`src/rtl/glitch_filter_pkg.sv`:
```
// Shared constants and helpers for the multi-channel glitch filter.
package glitch_filter_pkg;

  // Default largest programmable stable width, in cycles.
  localparam int DEF_MAX_WIDTH = 15;

  // Ceiling log2, usable in constant expressions.
  function automatic int clog2(input int value);
    int r;
    r = 0;
    while ((1 << r) < value) begin
      r = r + 1;
    end
    return r;
  endfunction

  // Width of the configuration inputs and of each stability counter.
  localparam int CW = clog2(DEF_MAX_WIDTH + 1);

  // Effective width: 0 behaves like 1, anything above max_w saturates.
  function automatic int eff_width(input int cfg, input int max_w = DEF_MAX_WIDTH);
    if (cfg <= 0) begin
      return 1;
    end else if (cfg > max_w) begin
      return max_w;
    end
    return cfg;
  endfunction

endpackage

```
`src/rtl/glitch_filter_chan.sv`:
```
// One filter channel: input synchroniser, stability counter and
// registered level / event outputs.
module glitch_filter_chan
  import glitch_filter_pkg::*;
#(
  parameter int MAX_WIDTH   = DEF_MAX_WIDTH,
  parameter int CNT_W       = CW,
  parameter int SYNC_STAGES = 2,
  parameter bit RESET_LEVEL = 1'b1
) (
  input  logic             CLK,
  input  logic             RST,
  input  logic [CNT_W-1:0] Cfg_Rise_Width,
  input  logic [CNT_W-1:0] Cfg_Fall_Width,
  input  logic             Sig_In,
  output logic             Sig_Out,
  output logic             Rise_Pulse,
  output logic             Fall_Pulse,
  output logic             Glitch_Pulse
);

  logic [SYNC_STAGES-1:0] r_sync;
  logic [CNT_W-1:0]       r_count;
  logic                   r_out;
  logic                   r_rise;
  logic                   r_fall;
  logic                   r_glitch;

  logic                   w_s;
  logic [CNT_W-1:0]       w_cfg;
  logic [CNT_W-1:0]       w_eff;

  // Synchronised level and the width that applies to the level being seen now.
  always_comb begin
    w_s   = r_sync[SYNC_STAGES-1];
    w_cfg = w_s ? Cfg_Rise_Width : Cfg_Fall_Width;
    w_eff = CNT_W'(eff_width(int'(w_cfg), MAX_WIDTH));
  end

  // Synchroniser shift, stability counting and edge/glitch decisions.
  always_ff @(posedge CLK) begin
    if (RST) begin
      r_sync   <= {SYNC_STAGES{RESET_LEVEL}};
      r_out    <= RESET_LEVEL;
      r_count  <= '0;
      r_rise   <= 1'b0;
      r_fall   <= 1'b0;
      r_glitch <= 1'b0;
    end else begin
      r_sync   <= {r_sync[SYNC_STAGES-2:0], Sig_In};
      r_rise   <= 1'b0;
      r_fall   <= 1'b0;
      r_glitch <= 1'b0;
      if (w_s == r_out) begin
        // Excursion collapsed before reaching the width: reject it.
        if (r_count != '0) begin
          r_count  <= '0;
          r_glitch <= 1'b1;
        end
      end else if (r_count >= (w_eff - CNT_W'(1))) begin
        // Stable long enough (>= so a shrunk width commits at once).
        r_out   <= w_s;
        r_count <= '0;
        r_rise  <= w_s;
        r_fall  <= ~w_s;
      end else begin
        // count stays below w_eff-1 <= MAX_WIDTH-1, so it cannot wrap.
        r_count <= r_count + CNT_W'(1);
      end
    end
  end

  assign Sig_Out      = r_out;
  assign Rise_Pulse   = r_rise;
  assign Fall_Pulse   = r_fall;
  assign Glitch_Pulse = r_glitch;

endmodule

```
`src/rtl/glitch_filter_multi.sv`:
```
// Multi-channel deglitch/debounce filter; all channels share the
// run-time rise and fall widths.
module glitch_filter_multi
  import glitch_filter_pkg::*;
#(
  parameter int CHANNELS    = 2,
  parameter int MAX_WIDTH   = DEF_MAX_WIDTH,
  parameter int SYNC_STAGES = 2,
  parameter bit RESET_LEVEL = 1'b1,
  localparam int CNT_W      = clog2(MAX_WIDTH + 1)
) (
  input  logic                CLK,
  input  logic                RST,
  input  logic [CNT_W-1:0]    Cfg_Rise_Width,
  input  logic [CNT_W-1:0]    Cfg_Fall_Width,
  input  logic [CHANNELS-1:0] Sig_In,
  output logic [CHANNELS-1:0] Sig_Out,
  output logic [CHANNELS-1:0] Rise_Pulse,
  output logic [CHANNELS-1:0] Fall_Pulse,
  output logic [CHANNELS-1:0] Glitch_Pulse
);

  // One independent filter per input line.
  for (genvar gi = 0; gi < CHANNELS; gi++) begin : g_chan
    glitch_filter_chan #(
      .MAX_WIDTH   (MAX_WIDTH),
      .CNT_W       (CNT_W),
      .SYNC_STAGES (SYNC_STAGES),
      .RESET_LEVEL (RESET_LEVEL)
    ) u_chan (
      .CLK            (CLK),
      .RST            (RST),
      .Cfg_Rise_Width (Cfg_Rise_Width),
      .Cfg_Fall_Width (Cfg_Fall_Width),
      .Sig_In         (Sig_In[gi]),
      .Sig_Out        (Sig_Out[gi]),
      .Rise_Pulse     (Rise_Pulse[gi]),
      .Fall_Pulse     (Fall_Pulse[gi]),
      .Glitch_Pulse   (Glitch_Pulse[gi])
    );
  end

endmodule

```
`config.mk`:
```
export PLATFORM = asap7
export DESIGN_NAME = glitch_filter_multi
export DESIGN_NICKNAME = d
export VERILOG_FILES = /design/src/rtl/glitch_filter_pkg.sv /design/src/rtl/glitch_filter_chan.sv /design/src/rtl/glitch_filter_multi.sv
export SDC_FILE = /design/constraint.sdc
export NUM_CORES = 1
export LEC_CHECK = 0
export BUFFER_PORTS_ARGS = -buffer_cell BUFx2_ASAP7_75t_R
export CAP_MARGIN = 10
export CORE_ASPECT_RATIO = 0.8
export CORE_UTILIZATION = 50
export CORNER = BC
export DETAILED_ROUTE_END_ITERATION = 8
export HOLD_SLACK_MARGIN = 12.0
export PLACE_DENSITY = 0.83
export SYNTH_ARGS = -nofsm -noshare
export SYNTH_HDL_FRONTEND = slang
export SYNTH_HIERARCHICAL = 1
export SYNTH_MINIMUM_KEEP_SIZE = 0
export SYNTH_SLANG_ARGS = --single-unit
```
`constraint.sdc`:
```
# times in ps, capacitances in fF
create_clock -name CLK -period 180 [get_ports CLK]
set_input_delay 0 -clock CLK [delete_from_list [all_inputs] [get_ports CLK]]
set_output_delay 0 -clock CLK [all_outputs]
set_load 1 [all_outputs]
```
==> impl_metrics.json <==
{
  "status": "finished with violations",
  "violations": "setup timing",
  "wl_m4_um": 20,
  "cts_tree": "done",
  "final_cell_mix": "34 x BUFx2, 18 x DFFHQNx1, 18 x AND2x2",
  "grt_usage_pct": 6.00,
  "insertion_delay_ps": 35,
  "required_ps": 210,
  "die_area_sq_um": 55.4,
  "pre_cts_ws_ps": -20.4,
  "p_leak_nw": 13.5,
  "cp_slowest_stage_delay_ps": 57,
  "synth_comb_area_leader": "simple AND/OR/NAND/NOR gates",
  "crit_chain": "AND2x2 > AO21x1 > AO32x1 > AO221x2 > NAND2x2 > AND4x2",
  "syn_to_final_growth_pct": 30.5,
  "r2r_end": "g_chan[1].u_chan/Rise_Pulse",
  "num-nets-final": 167,
  "postPlaceCellArea_sq_um": 17.8,
  "rsz0062_at_grt": "yes",
  "root_buffer": "BUFx2",
  "synth_nets": 122,
  "multi_input_area_sq_um": 8.40,
  "totalPowerFinal_mw": 0.303,
  "drive_above_1_share_pct": 66.2,
  "ios": 20,
  "min_path_type": "primary input to register",
  "drc": 0,
  "dpl.cell_count": 169,
  "timing.hold.ws_ps": 16.3,
  "worst_pin_slew_ps": 38.6,
  "dieHeight_um": 6.86,
  "syn_area_sq_um": 14.8,
  "maxCapViolCount": 0,
  "cts-buffers-inserted": 3,
  "slew_headroom_pct": 87.9,
  "yosysTopAreaCell": "DFFHQNx1",
  "worstSetupStartpoint": "g_chan[1].u_chan/r_sync[1]",
  "utilization_pct": 70.0,
  "synth-simple-area-share_pct": 32.8,
  "drt-vias-per-instance": 5.76,
  "fin_tns_setup_ps": -134,
  "layout_commonest_cell": "BUFx2",
  "antenna-diode-count": 0,
  "synth_fa_ha_area_share_pct": 0,
  "setup_slack_ps": -15.3,
  "min_to": "g_chan[1].u_chan/Glitch_Pulse",
  "gp_congestion": 0.512,
  "place_hpwl_um": 194,
  "m3WireLength_um": 115,
  "synth_top_area_share_pct": 39.5,
  "finalWirelength_um": 243,
  "cp_max_fo": 6,
  "ctsLongestPathBuffers": 2,
  "cp_num_buf_inv": 0,
  "grt_max_degree": 13,
  "finalHoldViolCount": 0,
  "core_area_sq_um": 27.5,
  "cp-end-kind": "register",
  "final_cell_area_sq_um": 19.3,
  "synth_seq_cells": 20,
  "numPortBuffers": 19,
  "layout_min_cycle_time_ps": 195,
  "syn_avg_cell_area_sq_um": 0.134,
  "r2r_cells": 6,
  "htreeDepth": 1,
  "worst-setup-path-type": "register to register",
  "cellPowerDensity_nw_per_um2": 15700,
  "rows": 17,
  "drt-m2-wl_um": 97,
  "synth_cells": 110,
  "ys_seq_area_share_pct": 39.5,
  "die_x_um": 8.07,
  "fillers": 156,
  "yosys.cell_types.count": 20,
  "r2r-start": "g_chan[1].u_chan/r_sync[1]",
  "synth_xor_area_share_pct": 6.52,
  "ant_nets": 0,
  "hold_depth": 6,
  "grt-ovfl-total": 0,
  "wl_per_cell_um": 1.29,
  "clkSlewWorstSetupHoldPaths_ps": 26,
  "synth_compound_area_share_pct": 16.8,
  "vias": 1083,
  "ys_warn_count": 34,
  "cp_top_family": "compound AO/OA/AOI/OAI gates",
  "post-route-period-util_pct": 108,
  "grt_pass1_wl_um": 428,
  "crit_slowest_cell": "DFFHQNx2",
  "ff2ff_setup_slack_ps": -15,
  "ir_drop_mv": 3.83,
  "finalSetupViolCount": 14,
  "synthTopCellsByArea": "DFFHQNx1 40%, AND2x2 12%, XOR2x2 6.5%, AND4x2 6.3%, AO21x1 4.7%",
  "initial_core_util_pct": 53.6,
  "cp.arrival_ps": 225,
  "drt_iter0_drc": 18,
  "holdCritStartpoint": "RST",
  "regArea_sq_um": 5.86,
  "drv_slew": 0,
  "drtPass1Iterations": 2,
  "final_cell_count_no_fill": 188,
  "start_kind": "register",
  "grt_pass1_vias": 1069,
  "clock_skew_ps": 2.73,
  "cts.sinks": 20,
  "fmax_mhz": 5120
}
==> per-layer routing <==
metal	part of all wire (%)	global-route usage, %	up-vias
M7	0	0	-
M6	0	0	0
M5	4.1	2.72	0
M4	8.2	2.93	13
M3	47	11.9	43
M2	40	11.8	564
M1	-	-	463
==> worst max-delay path by stage <==
stage | cells past startpoint | endpoint | slack, ps
finish | 6 | g_chan[1].u_chan/Rise_Pulse | -15
global route | 6 | g_chan[1].u_chan/r_count[2] | -19
CTS | 6 | g_chan[1].u_chan/r_count[2] | -15
detailed placement | 6 | g_chan[0].u_chan/r_count[2] | -20
global placement | 6 | g_chan[0].u_chan/r_count[2] | -17
floorplan | 6 | g_chan[0].u_chan/Fall_Pulse | -12
==> cells in the mapped netlist <==
| master | instances |
|---|---|
| AND2x2 | 20 |
| DFFHQNx1 | 20 |
| INVx1 | 12 |
| AND4x2 | 8 |
| AO21x1 | 8 |
| OR2x2 | 6 |
| XOR2x2 | 6 |
| NAND2x1 | 4 |
| OR3x1 | 4 |
| AND3x2 | 2 |
| AND4x1 | 2 |
| AO211x2 | 2 |
| AO221x2 | 2 |
| AO32x1 | 2 |
| AOI21x1 | 2 |
| INVx2 | 2 |
| NAND2x2 | 2 |
| OA211x2 | 2 |
| OA22x2 | 2 |
| OR2x4 | 2 |
==> registers in the layout, indices dropped and copies added, names as in the netlist <==
name and count:
g_chan.u_chan/Fall_Pulse 2, g_chan.u_chan/Glitch_Pulse 2, g_chan.u_chan/Rise_Pulse 2, g_chan.u_chan/Sig_Out 2, g_chan.u_chan/r_count 8, g_chan.u_chan/r_sync 4
==> report_power, final <==
part / internal (mW) / switching [mW] / total [mW] / leakage (nW)
sequential: 0.170 / 0.00278 / 0.172 / 3.14
combinational: 0.0296 / 0.0205 / 0.0501 / 10.2
clock: 0.0259 / 0.0549 / 0.0808 / 0.179
total: 0.225 / 0.0781 / 0.303 / 13.5
==> worst min-delay path: stages <==
cell and delay, ps:
BUFx2 10, BUFx2 11, BUFx2 11, BUFx2 16, OR3x1 11, INVx1 5
==> layout make-up <==
class	count	share of cell area (%)
Clock inverter	1	0.379
Clock buffer	3	1.14
Inverter	14	3.48
Multi-Input combinational cell	76	43.6
Sequential cell	20	30.4
Tap cell	34	5.15
Timing Repair Buffer	40	15.8
==> what timing repair did <==
item,CTS,global route
gates resized for setup,2,0
setup buffers,2,1
endpoints found under the setup margin,13,14
gates cloned,0,0
hold buffers,12,0
pin swaps,10,5
endpoints found under the hold margin,18,0
==> logic make-up (layout without fill, tap and decap cells) <==
kind of cell / count (synthesis) / in the layout
AO/OA/AOI/OAI: 20 / 20
XOR/XNOR: 6 / 6
buffers and inverters: 14 / 58
flip-flops: 20 / 20
AND/OR/NAND/NOR: 50 / 50
No activity file was read; power rests on OpenSTA's default activity.
